==> src/rtl/mmio_uart_ctrl_pkg.sv <==
// Shared definitions for the memory-mapped I/O block: data width,
// register word offsets (mem_adrM[7:2]) and STATUS bit positions.
package mmio_uart_ctrl_pkg;

    localparam int unsigned XLEN = 32;

    localparam logic [5:0] IO_STATUS  = 6'h00;
    localparam logic [5:0] IO_RXDATA  = 6'h01;
    localparam logic [5:0] IO_TXDATA  = 6'h02;
    localparam logic [5:0] IO_CYCLE   = 6'h04;
    localparam logic [5:0] IO_INSTR   = 6'h05;
    localparam logic [5:0] IO_CTR_RST = 6'h06;

    localparam int unsigned ST_TX_NFULL  = 0;
    localparam int unsigned ST_RX_NEMPTY = 1;
    localparam int unsigned ST_TX_OVF    = 2;

endpackage

==> src/rtl/sync_fifo.sv <==
// Single-clock FIFO with occupancy count; push is refused when full and
// pop when empty, judged on the current count.
module sync_fifo #(
    parameter int unsigned WIDTH = 8,
    parameter int unsigned DEPTH = 8
) (
    input  logic             clk,
    input  logic             rst,
    input  logic             push,
    input  logic [WIDTH-1:0] din,
    input  logic             pop,
    output logic [WIDTH-1:0] dout,
    output logic             full,
    output logic             empty
);

    localparam int unsigned AW = $clog2(DEPTH);
    localparam logic [AW:0] FULL_COUNT = (AW+1)'(DEPTH);

    logic [WIDTH-1:0] mem [DEPTH];
    logic [AW-1:0]    wr_ptr;
    logic [AW-1:0]    rd_ptr;
    logic [AW:0]      count;
    logic             do_push;
    logic             do_pop;

    assign full    = (count == FULL_COUNT);
    assign empty   = (count == '0);
    assign do_push = push & ~full;
    assign do_pop  = pop & ~empty;
    assign dout    = mem[rd_ptr];

    always_ff @(posedge clk or negedge rst) begin
        if (!rst) begin
            wr_ptr <= '0;
            rd_ptr <= '0;
            count  <= '0;
        end else begin
            if (do_push) wr_ptr <= wr_ptr + 1'b1;
            if (do_pop)  rd_ptr <= rd_ptr + 1'b1;
            case ({do_push, do_pop})
                2'b10:   count <= count + 1'b1;
                2'b01:   count <= count - 1'b1;
                default: count <= count;
            endcase
        end
    end

    // Storage carries no reset; contents are only visible once written.
    always_ff @(posedge clk) begin
        if (do_push) mem[wr_ptr] <= din;
    end

endmodule

==> src/rtl/mmio_uart_ctrl.sv <==
// I/O region decoder behind the M-stage data port: UART RX/TX FIFOs,
// cycle/instruction counters and a one-cycle registered read path.
module mmio_uart_ctrl
    import mmio_uart_ctrl_pkg::*;
#(
    parameter int unsigned FIFO_DEPTH  = 8,
    parameter logic [3:0]  IO_BASE_NIB = 4'h8
) (
    input  logic            clk,
    input  logic            rst,
    input  logic [XLEN-1:0] mem_adrM,
    input  logic [XLEN-1:0] mem_wdataM,
    input  logic [3:0]      wea,
    input  logic            mem_reM,
    input  logic            instr_retire,
    output logic [XLEN-1:0] io_rdata,
    output logic [7:0]      tx_data,
    output logic            tx_valid,
    input  logic            tx_ready,
    input  logic [7:0]      rx_data,
    input  logic            rx_valid,
    output logic            rx_ready
);

    logic            hit;
    logic [5:0]      offset;
    logic            rd_hit;
    logic            tx_push;
    logic            tx_pop;
    logic            tx_full;
    logic            tx_empty;
    logic            rx_push;
    logic            rx_pop;
    logic            rx_full;
    logic            rx_empty;
    logic [7:0]      rx_head;
    logic            ctr_clr;
    logic            ovf_set;
    logic            ovf_clr;
    logic            tx_ovf;
    logic [XLEN-1:0] cycle_cnt;
    logic [XLEN-1:0] instr_cnt;
    logic [XLEN-1:0] rdata_next;
    logic            unused_bits;

    assign hit     = (mem_adrM[31:28] == IO_BASE_NIB);
    assign offset  = mem_adrM[7:2];
    assign rd_hit  = mem_reM & hit;

    assign tx_push = hit & (offset == IO_TXDATA) & wea[0];
    assign tx_pop  = tx_valid & tx_ready;
    assign ovf_set = tx_push & tx_full;
    assign ovf_clr = rd_hit & (offset == IO_STATUS);
    assign ctr_clr = hit & (offset == IO_CTR_RST) & (|wea);

    assign rx_ready = rst & ~rx_full;
    assign rx_push  = rx_valid & rx_ready;
    assign rx_pop   = rd_hit & (offset == IO_RXDATA) & ~rx_empty;

    assign tx_valid = ~tx_empty;

    assign unused_bits = ^{mem_adrM[27:8], mem_adrM[1:0], mem_wdataM[31:8]};

    sync_fifo #(.WIDTH(8), .DEPTH(FIFO_DEPTH)) u_tx_fifo (
        .clk   (clk),
        .rst   (rst),
        .push  (tx_push),
        .din   (mem_wdataM[7:0]),
        .pop   (tx_pop),
        .dout  (tx_data),
        .full  (tx_full),
        .empty (tx_empty)
    );

    sync_fifo #(.WIDTH(8), .DEPTH(FIFO_DEPTH)) u_rx_fifo (
        .clk   (clk),
        .rst   (rst),
        .push  (rx_push),
        .din   (rx_data),
        .pop   (rx_pop),
        .dout  (rx_head),
        .full  (rx_full),
        .empty (rx_empty)
    );

    always_comb begin
        rdata_next = '0;
        if (hit) begin
            case (offset)
                IO_STATUS: begin
                    rdata_next[ST_TX_NFULL]  = ~tx_full;
                    rdata_next[ST_RX_NEMPTY] = ~rx_empty;
                    rdata_next[ST_TX_OVF]    = tx_ovf;
                end
                IO_RXDATA: if (!rx_empty) rdata_next = {24'b0, rx_head};
                IO_CYCLE:  rdata_next = cycle_cnt;
                IO_INSTR:  rdata_next = instr_cnt;
                default:   rdata_next = '0;
            endcase
        end
    end

    // Set has priority so an overflow coinciding with a STATUS read is not lost.
    always_ff @(posedge clk or negedge rst) begin
        if (!rst) begin
            tx_ovf <= 1'b0;
        end else begin
            tx_ovf <= ovf_set | (tx_ovf & ~ovf_clr);
        end
    end

    always_ff @(posedge clk or negedge rst) begin
        if (!rst) begin
            cycle_cnt <= '0;
            instr_cnt <= '0;
        end else if (ctr_clr) begin
            cycle_cnt <= '0;
            instr_cnt <= '0;
        end else begin
            cycle_cnt <= cycle_cnt + 1'b1;
            if (instr_retire) instr_cnt <= instr_cnt + 1'b1;
        end
    end

    always_ff @(posedge clk or negedge rst) begin
        if (!rst) begin
            io_rdata <= '0;
        end else if (mem_reM) begin
            io_rdata <= rdata_next;
        end
    end

endmodule

==> config.mk <==
export PLATFORM = asap7
export DESIGN_NAME = mmio_uart_ctrl
export DESIGN_NICKNAME = d
export VERILOG_FILES = /design/src/rtl/mmio_uart_ctrl_pkg.sv /design/src/rtl/sync_fifo.sv /design/src/rtl/mmio_uart_ctrl.sv
export SDC_FILE = /design/constraint.sdc
export NUM_CORES = 1
export LEC_CHECK = 0
export ABC_AREA = 1
export BUFFER_PORTS_ARGS = -buffer_cell BUFx2_ASAP7_75t_R
export CAP_MARGIN = 20
export CORE_ASPECT_RATIO = 1.25
export CORE_MARGIN = 1.2
export CORE_UTILIZATION = 29
export CORNER = TC
export DETAILED_ROUTE_END_ITERATION = 10
export MAX_ROUTING_LAYER = M5
export SYNTH_ARGS = -nofsm -noshare
export SYNTH_HDL_FRONTEND = slang
export SYNTH_HIERARCHICAL = 1
export SYNTH_MINIMUM_KEEP_SIZE = 0
export SYNTH_SLANG_ARGS = --single-unit
==> constraint.sdc <==
# times in ps, capacitances in fF
create_clock -name clk -period 760 [get_ports clk]
set_input_delay 38 -clock clk [delete_from_list [all_inputs] [get_ports clk]]
set_output_delay 38 -clock clk [all_outputs]
set_load 1 [all_outputs]
---- Yosys cells after proc, flatten, opt, wreduce, memory -nomap -nowiden ----
Memories as Yosys holds them, arrays and structs flattened.
Index checks and enable logic that the tools add are counted.
storage, ports and cells
  bits of input ports ..................... 82
  RAM bits ................................ 128
  bits in registers ....................... 117
  memories ................................ 2
cells by class
  reduce and logical (&&, ||, !) cells .... 7
  equality and inequality tests ........... 12
  add/sub/neg operators ................... 10
  muxes and demuxes ....................... 13
  bitwise operators ....................... 23
memories
  memory         words  bits a word  rd ports  clocked after memory_dff  wr ports  line             text
  u_rx_fifo.mem  8      8            1         0                         1         sync_fifo.sv:20  logic [WIDTH-1:0] mem [DEPTH];
  u_tx_fifo.mem  8      8            1         0                         1         sync_fifo.sv:20
operators by type and width
  operator                                          count
  two-way mux 32 bit                                4
  case mux 29 bit (3 select lines)                  1
  adder 32 x 1 -> 32 bit, second input constant     2
  == test 6 x 3 -> 1 bit, second input constant     3
  bitwise AND 1 bit                                 17
  case mux 4 bit (2 select lines)                   2
  adder 3 x 1 -> 3 bit, second input constant       4
  == test 4 bit, second input constant              3
  case mux 3 bit (4 select lines)                   1
  adder 4 x 1 -> 4 bit, second input constant       2
  logical NOT 4 bit                                 2
  two-way mux 8 bit                                 1
  subtractor 4 x 1 -> 4 bit, second input constant  2
  == test 6 x 1 -> 1 bit, second input constant     1
  == test 6 x 2 -> 1 bit, second input constant     1
  logical NOT 6 bit                                 1
  nonzero test 2 bit                                3
  NOT 1 bit                                         5
  == test 2 x 1 -> 1 bit, second input constant     2
  == test 2 bit, second input constant              2
  two-way mux 1 bit                                 4
  OR reduction 4 bit                                1
  OR 1 bit                                          1

---- Longest topological paths before layout ----
Gate-level depths: netlist of the first run.
  depth after elaboration ................. 7
  depth in mapped cells ................... 12

---- By module ----
The synthesis of the first run kept the hierarchy.
modules (own cells, without submodules)
  module                  area each (um2)  cells each  times used
  mmio_uart_ctrl          95.747           735         1
  sync_fifo at u_tx_fifo  58.932           462         1
  sync_fifo at u_rx_fifo  57.358           446         1

---- Worst setup path after synthesis of the first run ----
No wires, ideal clock.
  path type ............................... reg2reg
  start ................................... register u_rx_fifo.count[0]
  end ..................................... register u_rx_fifo.count[2]
  buffers on the path ..................... 0
  arrival time ............................ 356.1 ps
  required time ........................... 736.8 ps
  setup slack ............................. 380.7 ps
  stages on the path, launching flop included .. 11
  library setup time ...................... 23.2 ps
  cells stage by stage .................... DFFASRHQNx1 -> NAND2x1 -> NOR2x1 -> NOR2x1 -> AND3x1 -> OAI21x1 -> NOR2x1 -> FAx1 -> XOR2x2 -> AO21x1 -> AOI21x1
between the ends
  elaborated cells on any way between the ends .. 15
  classes of those cells .................. add/sub (2); eq/ne (3); mux (1); bitwise (7); reduce/logical (2)
RTL lines
  element                                                                       line                  text
  start, declared                                                               sync_fifo.sv:23       logic [AW:0] count;
  start signal, assigned                                                        sync_fifo.sv:42       2'b10: count <= count + 1'b1;
  start signal, assigned                                                        sync_fifo.sv:43       2'b01: count <= count - 1'b1;
  start signal, assigned                                                        sync_fifo.sv:44       default: count <= count;
  logical NOT 4 bit (*)                                                         sync_fifo.sv:28       assign empty = (count == '0);
  named net rx_empty                                                            mmio_uart_ctrl.sv:35  logic rx_empty;
  NOT 1 bit (*)                                                                 mmio_uart_ctrl.sv:58  assign rx_pop = rd_hit & (offset == IO_RXDATA) & ~rx_empty;
  bitwise AND 1 bit (*)                                                         mmio_uart_ctrl.sv:58
  named net rx_pop                                                              mmio_uart_ctrl.sv:33  logic rx_pop;
  bitwise AND 1 bit (*)                                                         sync_fifo.sv:30       assign do_pop = pop & ~empty;
  == test 2 x 1 -> 1 bit / == test 2 bit (equally long branches)                sync_fifo.sv:41       case ({do_push, do_pop})
  case mux 4 bit (2 select lines) / nonzero test 2 bit (equally long branches)  --
Mark *: on every way through the listed nets, which the timed path passes. The rest lies on a longest branch.
A chain may end at the register's enable or synchronous reset.

---- Final worst setup path of the first run ----
  start ................................... register u_tx_fifo.rd_ptr[0]
  end ..................................... output port tx_data[1]
between the ends
  word-level cells in the longest chain between the ends .. 1
RTL lines
  element                 line                  text
  start, declared         sync_fifo.sv:22       logic [AW-1:0] rd_ptr;
  start signal, assigned  sync_fifo.sv:40       if (do_pop) rd_ptr <= rd_ptr + 1'b1;
  memory (8 x 8 bit)      --
  end, declared           mmio_uart_ctrl.sv:17  output logic [7:0] tx_data,
Every way passes these cells.

==> results by group, run 1 <==
Die
  • Initial Utilization: 0.293
  • Chip Width: 26.6 microns
  • Rows: roughly 110
  • Core region area: 723 sq um
  • Die area: about 870 sq um
  • Ports: ~120
  • Die height: about 33 microns

Worst setup path
  • Worst-path cell chain: INVx1 -> NOR2x1 -> AOI22x1 -> AO21x1 -> NAND2x1 -> BUFx2
  • Kind of critical path: flop to primary output
  • Critical R2R Launch: u_rx_fifo/rd_ptr[0]$_DFFE_PN0P_
  • Startpoint types: flop
  • CP Max Fanout: 19
  • Critical path arrival: 550 ps
  • CP max stage cell: NOR2x1
  • CP required: between 700 and 800 ps
  • CP Capture Type: primary output
  • WP buf/inv: 2
  • CP max stage delay: 124 ps
  • CP Launch Point: u_tx_fifo/rd_ptr[0]$_DFFE_PN0P_
  • Delay-heaviest family, CP: simple AND/OR/NAND/NOR gates

Place
  • Placed Cells incl. Taps: a little under 2000
  • Dpl hpwl: 3270 microns
  • PortBufs: between 70 and 80
  • Placed Area: 222 sq um
  • Final Wtd Congestion: roughly 0.64

Min path
  • Worst Hold Class: primary input to asynchronous set/reset pin

Finish
  • Post-route non-filler standard cell count: slightly above 2000
  • Nets: approximately 1900
  • Fraction of layout cells with a size suffix above 1: 0.160
  • Final Cell Area: between 200 and 250 sq um
  • Area delta synth->final: 8.08%
  • Most frequent cells in the layout: 215 x AO21x1, 209 x INVx1, 207 x NAND2x1
  • Commonest non-fill, non-tap cell in the layout: AO21x1
  • N_diodes: 0

Route
  • Vias after detailed routing: 14300
  • Total length of routed wires: 4710 microns
  • DRC: 0
  • Routed wire per std cell: approximately 2.3 microns
  • Initial DRC Count: just under 300
  • Routed Antenna Nets: 0
  • Vias/cell: around 7.0
  • DRT Pass-1 Iters: 4

Clock tree
  • CTS root buf: BUFx8
  • CTS tree: built
  • Worst-path clk slew: 17 ps
  • Htree depth: 1
  • Inserted Clock Buffers: 15
  • Worst-Skew Late Latency: 87 ps
  • Clock sink count: around 250
  • CTS resizes: 0
  • Clock Path Buffers: 3

Yosys
  • Synthesized area: about 210 sq um
  • Ys Warns: 34
  • Syn Area/Cell: roughly 0.13 sq um
  • Post-synthesis sequential area ratio: 0.385
  • Top cell type by total area after synthesis: DFFASRHQNx1
  • Netlist cell types: 35
  • #FFs+latches synth: roughly 250
  • Largest cells by area after synthesis: DFFASRHQNx1 21%, DFFHQNx1 18%, AO21x1 8.9%, NAND2x1 8.5%, NOR2x1 6.4%
  • Gate Count Post-Synth: 1643
  • Post-synth top area share: 0.209

Power and ir drop
  • Static Leak: about 0.18 uW
  • Total power after layout: about 1300 uW
  • Pwr/cell area: just under 6000 nW/um^2
  • VDD IR-drop max: roughly 2.0 mV

Global route
  • GRT Residual Overflow: 0
  • Vias in the first global route: 13185
  • Gr busiest metal: M2
  • Routing usage on M4: 0.00874
  • M2 GRT Util: 0.151
  • M3 usage: 0.137
  • Largest net degree at the start of global routing: 52
  • Gr usage total: 0.0832
  • First-pass GRT wire length: 7230 microns

Timing
  • RSZ-0062 raised after global routing: false
  • Worst-margin pin slew: about 270 ps
  • Final hold slack: -1.49 ps
  • Setup tns final: 0 ps
  • Crit path time final: 588 ps
  • Final worst-path cycle share: 0.773
  • Clock skew: 9.00 ps
  • Final Setup Violations: 0
  • Final Max Tran Viols: 0
  • Maximum clock rate: 1700 MHz
  • Rel. slew slack: 0.164
  • Hold Fails Final Rpt: 2

Run status
  • Failing checks: hold timing
  • Status: finished with violations

Job
  • Number of max-cap violations: 0
cell families (layout without fill, tap and decap cells):
kind of cell    after synthesis  count (layout)  share of synthesized area
xor+xnor                     15              15                     0.0113
fa+ha+maj                     2               2                    0.00193
buf+inv                     296             348                     0.0812
other cells                   3             117                   0.000619
flops                       245             245                      0.385
simple gates                690             690                      0.320
compound gates              392             392                      0.200
path summary, 6_finish.rpt:
check                      cells after the start  slack, ps                            end
min in group clk                               4          5  u_tx_fifo/mem[7][3]$_DFFE_PP_
min reg2reg                                    1         58       io_rdata[14]$_DFFE_PN0P_
min                                            3         -1        io_rdata[6]$_DFFE_PN0P_
max                                            6        172                     tx_data[1]
max reg2reg                                    7        323        io_rdata[6]$_DFFE_PN0P_
max in group asynchronous                      3        693        cycle_cnt[10]$_DFF_PN0_
synth_stat cells, drive strengths merged:
cell and n:
DFFHQN 128, XNOR2 1, AND4 9, AOI221 20, BUF 73, AOI22 22
AOI211 4, OAI22 24, INV 223, TIEHI 3, OAI21 53, XOR2 14
OR4 1, AND3 37, NAND3 25, NOR2 165, FA 2, OA21 30
OR3 134, AO21 216, OR2 2, NOR3 19, AOI21 23, NAND2 264
DFFASRHQN 117, AND2 34
through the flow:
stage,setup slack [ps],utilization
4_1_cts,171,0.317
2_1_floorplan,381,-
3_3_place_gp,265,0.307
3_5_place_dp,265,0.307
5_1_grt,151,0.317
6_report,172,0.317
repair_timing:
item,CTS,global route
setup buffers,0,0
hold buffers,18,0
endpoints found under the hold margin,44,0
power by group:
| group | leakage (uW) | switching [uW] | internal [uW] | total (uW) |
|---|---|---|---|---|
| combinational | 0.120 | 283 | 205 | 489 |
| sequential | 0.0475 | 84.5 | 475 | 560 |
| clock | 0.00815 | 137 | 142 | 279 |
| total | 0.176 | 505 | 822 | 1330 |
flip-flops by register name (all words and copies together) (netlist names):
name / flops
u_rx_fifo/wr_ptr: 3
cycle_cnt: 32
instr_cnt: 32
u_tx_fifo/rd_ptr: 3
u_tx_fifo/count: 4
io_rdata: 32
u_rx_fifo/rd_ptr: 3
u_rx_fifo/mem: 64
tx_ovf: 1
u_rx_fifo/count: 4
u_tx_fifo/wr_ptr: 3
u_tx_fifo/mem: 64
final cells by class:
class	count	area, sq um
fillers	3301	494
multi-input cells	1099	113
flip-flops and latches	245	81.7
inverters	223	10.1
repair buffers	100	7.38
well taps	222	6.47
clock buffers	22	5.13
tie cells	117	5.12
clock inverters	3	0.292
worst min-delay path, cell delays in order:
cell and delay [ps]:
BUFx2 13, BUFx3 20, BUFx3 51
metal layers:
layer	part of all wire	wire length, microns	up-vias
M4	0.066	310	70
M7	0	0	-
M1	-	-	5546
M2	0.39	1850	8082
M3	0.52	2440	602
M5	0.023	106	0
M6	0	0	0
No activity file was read; power rests on OpenSTA's default activity.
==> run 2, diff against run 1 <==
Settings changed: ABC_AREA 1 to 0.
Clock period 760 ps to 595 ps, I/O delays scaled along.
==> run 2 against run 1 <==
Effect of this change:
- core utilization increased by 0.52 points
- combinational power increased by 10%
- the flow now finishes without violations
- largest power group unchanged
- non-clock buffer count increased by 37
- clock skew decreased by 0.18 ps
- die area decreased by 11%
- total power increased by 22%
- critical path type unchanged
- critical endpoint is now tx_data[4]
==> results by group, run 2 <==
Power and ir drop
  • Static Leak: 0.159 uW
  • P_int: between 1000 and 1500 uW
  • VDD IR-drop max: around 2.5 mV
  • Clock power frac: 0.225
  • Pwr/cell area: a little under 8000 nW/um^2
  • Flop pwr share: 0.444
  • Power share of the combinational group: 0.331
  • Sw power: 550 uW
  • Sw Share: 0.338

Yosys
  • Top cell type by total area after synthesis: DFFASRHQNx1
  • Top_reg_cell synth: DFFHQNx1
  • Cell types with the highest counts after synthesis: 133 x INVx1, 128 x DFFHQNx1, 117 x DFFASRHQNx1, 89 x AO21x1, 86 x NAND2x1
  • Post-synth top area share: 0.238
  • Ys Warns: 34
  • Syn Area/Cell: around 0.14 sq um
  • #FFs+latches synth: 245
  • Post-synthesis sequential area ratio: 0.438
  • Largest cells by area after synthesis: DFFASRHQNx1 24%, DFFHQNx1 20%, AOI21x1 4.4%, OA211x2 4.4%, AO21x1 4.2%
  • Netlist cell types: 41
  • Gate Count Post-Synth: between 1000 and 1500
  • Ys async rst share: 0.478
  • Cell with the most instances after synthesis: INVx1
  • Synthesized area: 186 sq um

Run status
  • Status: finished, final reports clean

Finish
  • Fraction of layout cells with a size suffix above 1: 0.312
  • Commonest non-fill, non-tap cell in the layout: INVx1
  • Biggest regs: u_rx_fifo/mem: 64 flops, u_tx_fifo/mem: 64 flops
  • Nets: between 1500 and 2000
  • Final Cell Area: between 200 and 250 sq um
  • Most frequent cells in the layout: 133 x INVx1, 128 x DFFHQNx1, 125 x BUFx2
  • N_diodes: 0
  • Area delta synth->final: 9.75%

Worst setup path
  • Startpoint types: flop
  • CP Max Fanout: 22
  • Worst-path cell chain: INVx1 -> OA211x2 -> OR3x1 -> OA21x2 -> BUFx2
  • CP required: between 500 and 600 ps
  • CP max stage cell: DFFASRHQNx1
  • Critical path arrival: 475 ps
  • Kind of critical path: flop to primary output
  • Delay-heaviest family, CP: flip-flops
  • CP max stage delay: about 130 ps
  • CP Capture Type: primary output
  • WP buf/inv: 2

Clock tree
  • Clock Path Buffers: 3
  • Worst-path clk slew: about 18 ps
  • Hold_buf cts: 48
  • Clock sink count: 245
  • Inserted Clock Buffers: 15
  • Worst-Skew Late Latency: around 87 ps
  • CTS root buf: BUFx8
  • Htree depth: 1
  • Setup bufs post-CTS: 0
  • CTS tree: built
  • CTS resizes: 0

Place
  • Dpl hpwl: 2750 microns
  • Pre-CTS setup slack: 149 ps
  • Final Wtd Congestion: roughly 0.61
  • PortBufs: 77
  • Placed Area: slightly below 200 sq um

Die
  • Core region area: about 640 sq um
  • Die area: just under 800 sq um
  • Ports: ~120
  • Initial Utilization: 0.293
  • Rows: 104
  • Chip Width: 25.1 microns
  • Die height: between 30 and 40 microns

Timing
  • Clock skew: a little under 9 ps
  • RSZ-0062 raised after global routing: false
  • Final Max Tran Viols: 0
  • Worst-margin pin slew: roughly 310 ps
  • Hold Fails Final Rpt: 0
  • Final worst-path cycle share: 0.848
  • Setup tns final: 0 ps
  • Final Worst Setup Slack: ~91 ps
  • Maximum clock rate: 1980 MHz
  • Rel. slew slack: 0.0246
  • Crit path time final: 504 ps
  • Final Setup Violations: 0

Route
  • DRT Pass-1 Iters: 4
  • Vias/cell: ~7.4
  • Vias after detailed routing: 12663
  • Initial DRC Count: 290
  • Routed wire per std cell: 2.40 microns
  • Total length of routed wires: a little over 4000 microns
  • DRC: 0
  • Routed Antenna Nets: 0

Job
  • Number of max-cap violations: 0

Global route
  • M2 GRT Util: 0.144
  • First-pass GRT wire length: ~6300 microns
  • M3 usage: 0.139
  • Gr usage total: 0.0820
  • GRT Residual Overflow: 0
  • Vias in the first global route: between 10000 and 15000
  • Gr busiest metal: M2
  • Routing usage on M4: 0.00964
  • Largest net degree at the start of global routing: ~120

Min path
  • Worst Hold Class: primary input to flop
[run 2: changes by cell type after synthesis, sizes merged, moves of 38 or more]
cell and delta:
OA211 +70, AND3 +42, INV -90, NAND2 -178, OR3 -79, NOR2 -148, OR4 +38, AO21 -79
AOI21 +48
[run 2: path summary, 6_finish.rpt]
path,from,endpoint,slack (ps),cells after the start
worst max-delay path,u_tx_fifo/rd_ptr[1]$_DFFE_PN0P_,tx_data[4],91,5
worst min-delay path,mem_reM,io_rdata[0]$_DFFE_PN0P_,2,4
worst min register to register,io_rdata[28]$_DFFE_PN0P_,io_rdata[28]$_DFFE_PN0P_,56,1
max in group asynchronous,rst,io_rdata[23]$_DFFE_PN0P_,470,5
min in group asynchronous,rst,u_rx_fifo/count[3]$_DFFE_PN0P_,10,5
worst max register to register,u_rx_fifo/count[3]$_DFFE_PN0P_,u_rx_fifo/count[2]$_DFFE_PN0P_,147,12
[run 2: final cells by class]
| type | count | area [sq um] |
|---|---|---|
| clock buffer | 21 | 5.29 |
| clock inverter | 4 | 0.437 |
| fill | 2855 | 431 |
| inverter | 133 | 5.82 |
| multi-input combinational | 842 | 89.9 |
| sequential | 245 | 81.7 |
| tap | 208 | 6.07 |
| tie | 117 | 5.12 |
| timing repair buffer | 137 | 10.3 |
[run 2: metal layers]
metal,part of all wire,up-vias,wire length [microns]
M1,-,4795,-
M2,0.39,7227,1600
M3,0.52,562,2150
M4,0.063,79,258
M5,0.021,0,87
M6,0,0,0
M7,0,-,0
[run 2: worst register-to-register path, stage delays in order, from the launching register on]
cell         delay (ps)
DFFASRHQNx1          98
INVx1                28
AND2x2               28
INVx1                11
AND3x1               49
INVx1                21
AO21x1               30
OA211x2              40
FAx1                 22
INVx1                19
OA211x2              38
AO22x1               31
XNOR2x1              13
[run 2: stage by stage]
| step | cells | hold WS (ps) | util | power [uW] |
|---|---|---|---|---|
| after global routing | 1707 | 0.0360 | 0.322 | 1680 |
| after global placement | 1633 | 56.9 | 0.307 | 1260 |
| after floorplan | 1419 | 8.59 | - | 1210 |
| after detailed placement | 1633 | 57.1 | 0.307 | 1270 |
| after CTS | 1706 | 0.682 | 0.322 | 1630 |
| final | 1707 | 1.54 | 0.322 | 1630 |
[run 2: kinds of logic (layout without fill, tap and decap cells)]
family,Yosys count,in the layout,synth area share
XOR/XNOR,38,38,0.0330
other,3,117,0.000704
flip-flops,245,245,0.438
buffers and inverters,215,295,0.0789
AND/OR/NAND/NOR,379,379,0.191
adder cells (fa/ha/maj),2,2,0.00219
AO/OA/AOI/OAI,423,423,0.256
[run 2: power by group through the flow]
stage | clock network (uW) | logic [uW] | registers (uW)
final | 366 | 538 | 722
after global placement | 0 | 528 | 734
after global routing | 385 | 566 | 729
after detailed placement | 0 | 532 | 735
after floorplan | 0 | 512 | 697
after CTS | 371 | 540 | 722
==> run 3, diff against run 2 <==
Settings changed: ABC_AREA 0 to 1.
Clock period 595 ps to 510 ps, I/O delays scaled along.
==> run 3 against run 2 <==
Effect of this change:
- combinational power rose by 41%
- sequential cell count unchanged
- die area grew 13%
- sequential power rose by 14%
- sequential share of layout area fell by 4.8 points
- core utilization fell by 0.097 points
- non-clock buffer count increased by 1
- routed wire length is 14% higher
- first-iteration DRC count decreased by 7.9%
- worst hold slack better by 3.0 ps
- global-route usage grew 0.075 points
- highest routed layer unchanged
==> results by group, run 3 (synthesized netlist as in run 1, its figures left out) <==
Run status
  • Status: finished, final reports clean

Timing
  • RSZ-0062 raised after global routing: false
  • Hold Fails Final Rpt: 0
  • Setup tns final: 0 ps
  • Worst-margin pin slew: 225 ps
  • Final hold slack: 4.50 ps
  • Final Max Tran Viols: 0
  • Clock skew: about 9.7 ps
  • Final worst-path cycle share: 0.834
  • Rel. slew slack: 0.296
  • Maximum clock rate: around 2400 MHz
  • Final Setup Violations: 0
  • Crit path time final: approximately 430 ps

Route
  • Initial DRC Count: 267
  • Routed Antenna Nets: 0
  • Total length of routed wires: about 4700 microns
  • Vias/cell: 6.90
  • DRT Pass-1 Iters: 4
  • DRC: 0
  • Routed wire per std cell: roughly 2.2 microns
  • Vias after detailed routing: about 14000

Worst setup path
  • CP Max Fanout: 26
  • R2r worst-path depth: 11
  • Reg2reg end: u_rx_fifo/mem[5][1]$_DFFE_PP_
  • CP endpoint: u_rx_fifo/mem[5][1]$_DFFE_PP_
  • Flop2flop setup slack: 85 ps
  • CP Launch Point: u_rx_fifo/count[3]$_DFFE_PN0P_
  • CP required: ~590 ps
  • CP Capture Type: flop
  • Critical path arrival: approximately 500 ps
  • Critical R2R Launch: u_rx_fifo/count[3]$_DFFE_PN0P_
  • Kind of critical path: flop to flop
  • Startpoint types: flop

Clock tree
  • Setup bufs post-CTS: 0
  • CTS tree: built
  • Worst-path clk slew: about 17 ps
  • Htree depth: 1
  • CTS root buf: BUFx8
  • Clock Path Buffers: 3
  • Clock sink count: between 200 and 250
  • Worst-Skew Late Latency: slightly below 90 ps
  • Inserted Clock Buffers: 15

Die
  • Die area: ~870 sq um
  • Rows: 111
  • Die height: around 33 microns
  • Core region area: a little over 700 sq um
  • Chip Width: ~27 microns
  • Ports: between 100 and 150
  • Initial Utilization: 0.293

Finish
  • Utilization after layout: 0.321
  • Commonest non-fill, non-tap cell in the layout: AO21x1
  • N_diodes: 0
  • Biggest regs: u_rx_fifo/mem: 64 flops, u_tx_fifo/mem: 64 flops
  • Nets: about 1900
  • Area delta synth->final: 9.52%
  • Most frequent cells in the layout: 215 x AO21x1, 209 x INVx1, 207 x NAND2x1
  • Fill cells: ~3400
  • Fraction of layout cells with a size suffix above 1: 0.178

Power and ir drop
  • Total power after layout: ~2000 uW
  • Pwr/cell area: 8610 nW/um^2
  • VDD IR-drop max: roughly 2.8 mV
  • Static Leak: 0.180 uW

Global route
  • First-pass GRT wire length: ~7200 microns
  • Vias in the first global route: ~13000
  • GRT Residual Overflow: 0
  • Largest net degree at the start of global routing: around 70
  • Gr usage total: 0.0827

Min path
  • Worst Hold Class: primary input to flop
  • Worst hold start: mem_reM
  • Hold Path Stages: 5

Place
  • PortBufs: 77
  • Final Wtd Congestion: about 0.62
  • Dpl hpwl: around 3300 microns

Job
  • Number of max-cap violations: 0
==> run 3: layout make-up <==
| type | instances | area, sq um | share of cell area |
|---|---|---|---|
| multi-input cells | 1099 | 113 | 0.487 |
| flip-flops and latches | 245 | 81.7 | 0.352 |
| repair buffers | 138 | 10.3 | 0.0444 |
| inverters | 223 | 10.1 | 0.0434 |
| well taps | 222 | 6.47 | 0.0279 |
| tie cells | 117 | 5.12 | 0.0220 |
| clock buffers | 19 | 4.83 | 0.0208 |
| clock inverters | 7 | 0.729 | 0.00314 |
==> run 3: routing by layer <==
metal	global-route usage	vias up	wire length, microns
M2	0.145	8018	1790
M7	-	-	0
M6	-	0	0
M1	-	5623	-
M3	0.144	570	2500
M4	0.00679	66	287
M5	0.00911	0	73
==> run 3: power breakdown <==
part / leakage, uW / switching, uW / internal, uW
clock: 0.00832 / 213 / 205
sequential: 0.0475 / 118 / 707
combinational: 0.124 / 437 / 320
total: 0.180 / 768 / 1230
==> run 3: what timing repair did <==
item / 4_1_cts / 5_1_grt
hold endpoints to repair: 183 / 0
hold buffers: 45 / 0
setup endpoints to repair: 0 / 0
resized for setup: 0 / 0
==> run 3: critical path, cell delays in order, from the launching register on <==
cell,delay [ps]
DFFASRHQNx1,84
INVx2,20
NAND2x1,21
NOR2x1,15
INVx1,14
AND3x1,31
INVx1,13
AOI21x1,50
NAND2x2,66
INVx4,52
AO21x1,33
NAND2x2,9
==> run 3: per-stage QoR <==
stage | setup WS (ps) | cell area [sq um] | std cells
2_1_floorplan | 131 | 217 | 1757
3_5_place_dp | 93.7 | 223 | 1999
4_1_cts | 87.2 | 232 | 2070
5_1_grt | 66.9 | 232 | 2070
3_3_place_gp | 96.8 | 223 | 1999
6_report | 84.7 | 232 | 2070
==> run 3: worst min-delay path by stage <==
stage | end | slack [ps]
2_1_floorplan | cycle_cnt[0]$_DFF_PN0_ | 4
3_3_place_gp | u_rx_fifo/mem[2][4]$_DFFE_PP_ | 54
3_5_place_dp | u_rx_fifo/mem[2][3]$_DFFE_PP_ | 55
4_1_cts | io_rdata[3]$_DFFE_PN0P_ | 2
5_1_grt | io_rdata[2]$_DFFE_PN0P_ | 1
6_report | io_rdata[2]$_DFFE_PN0P_ | 4
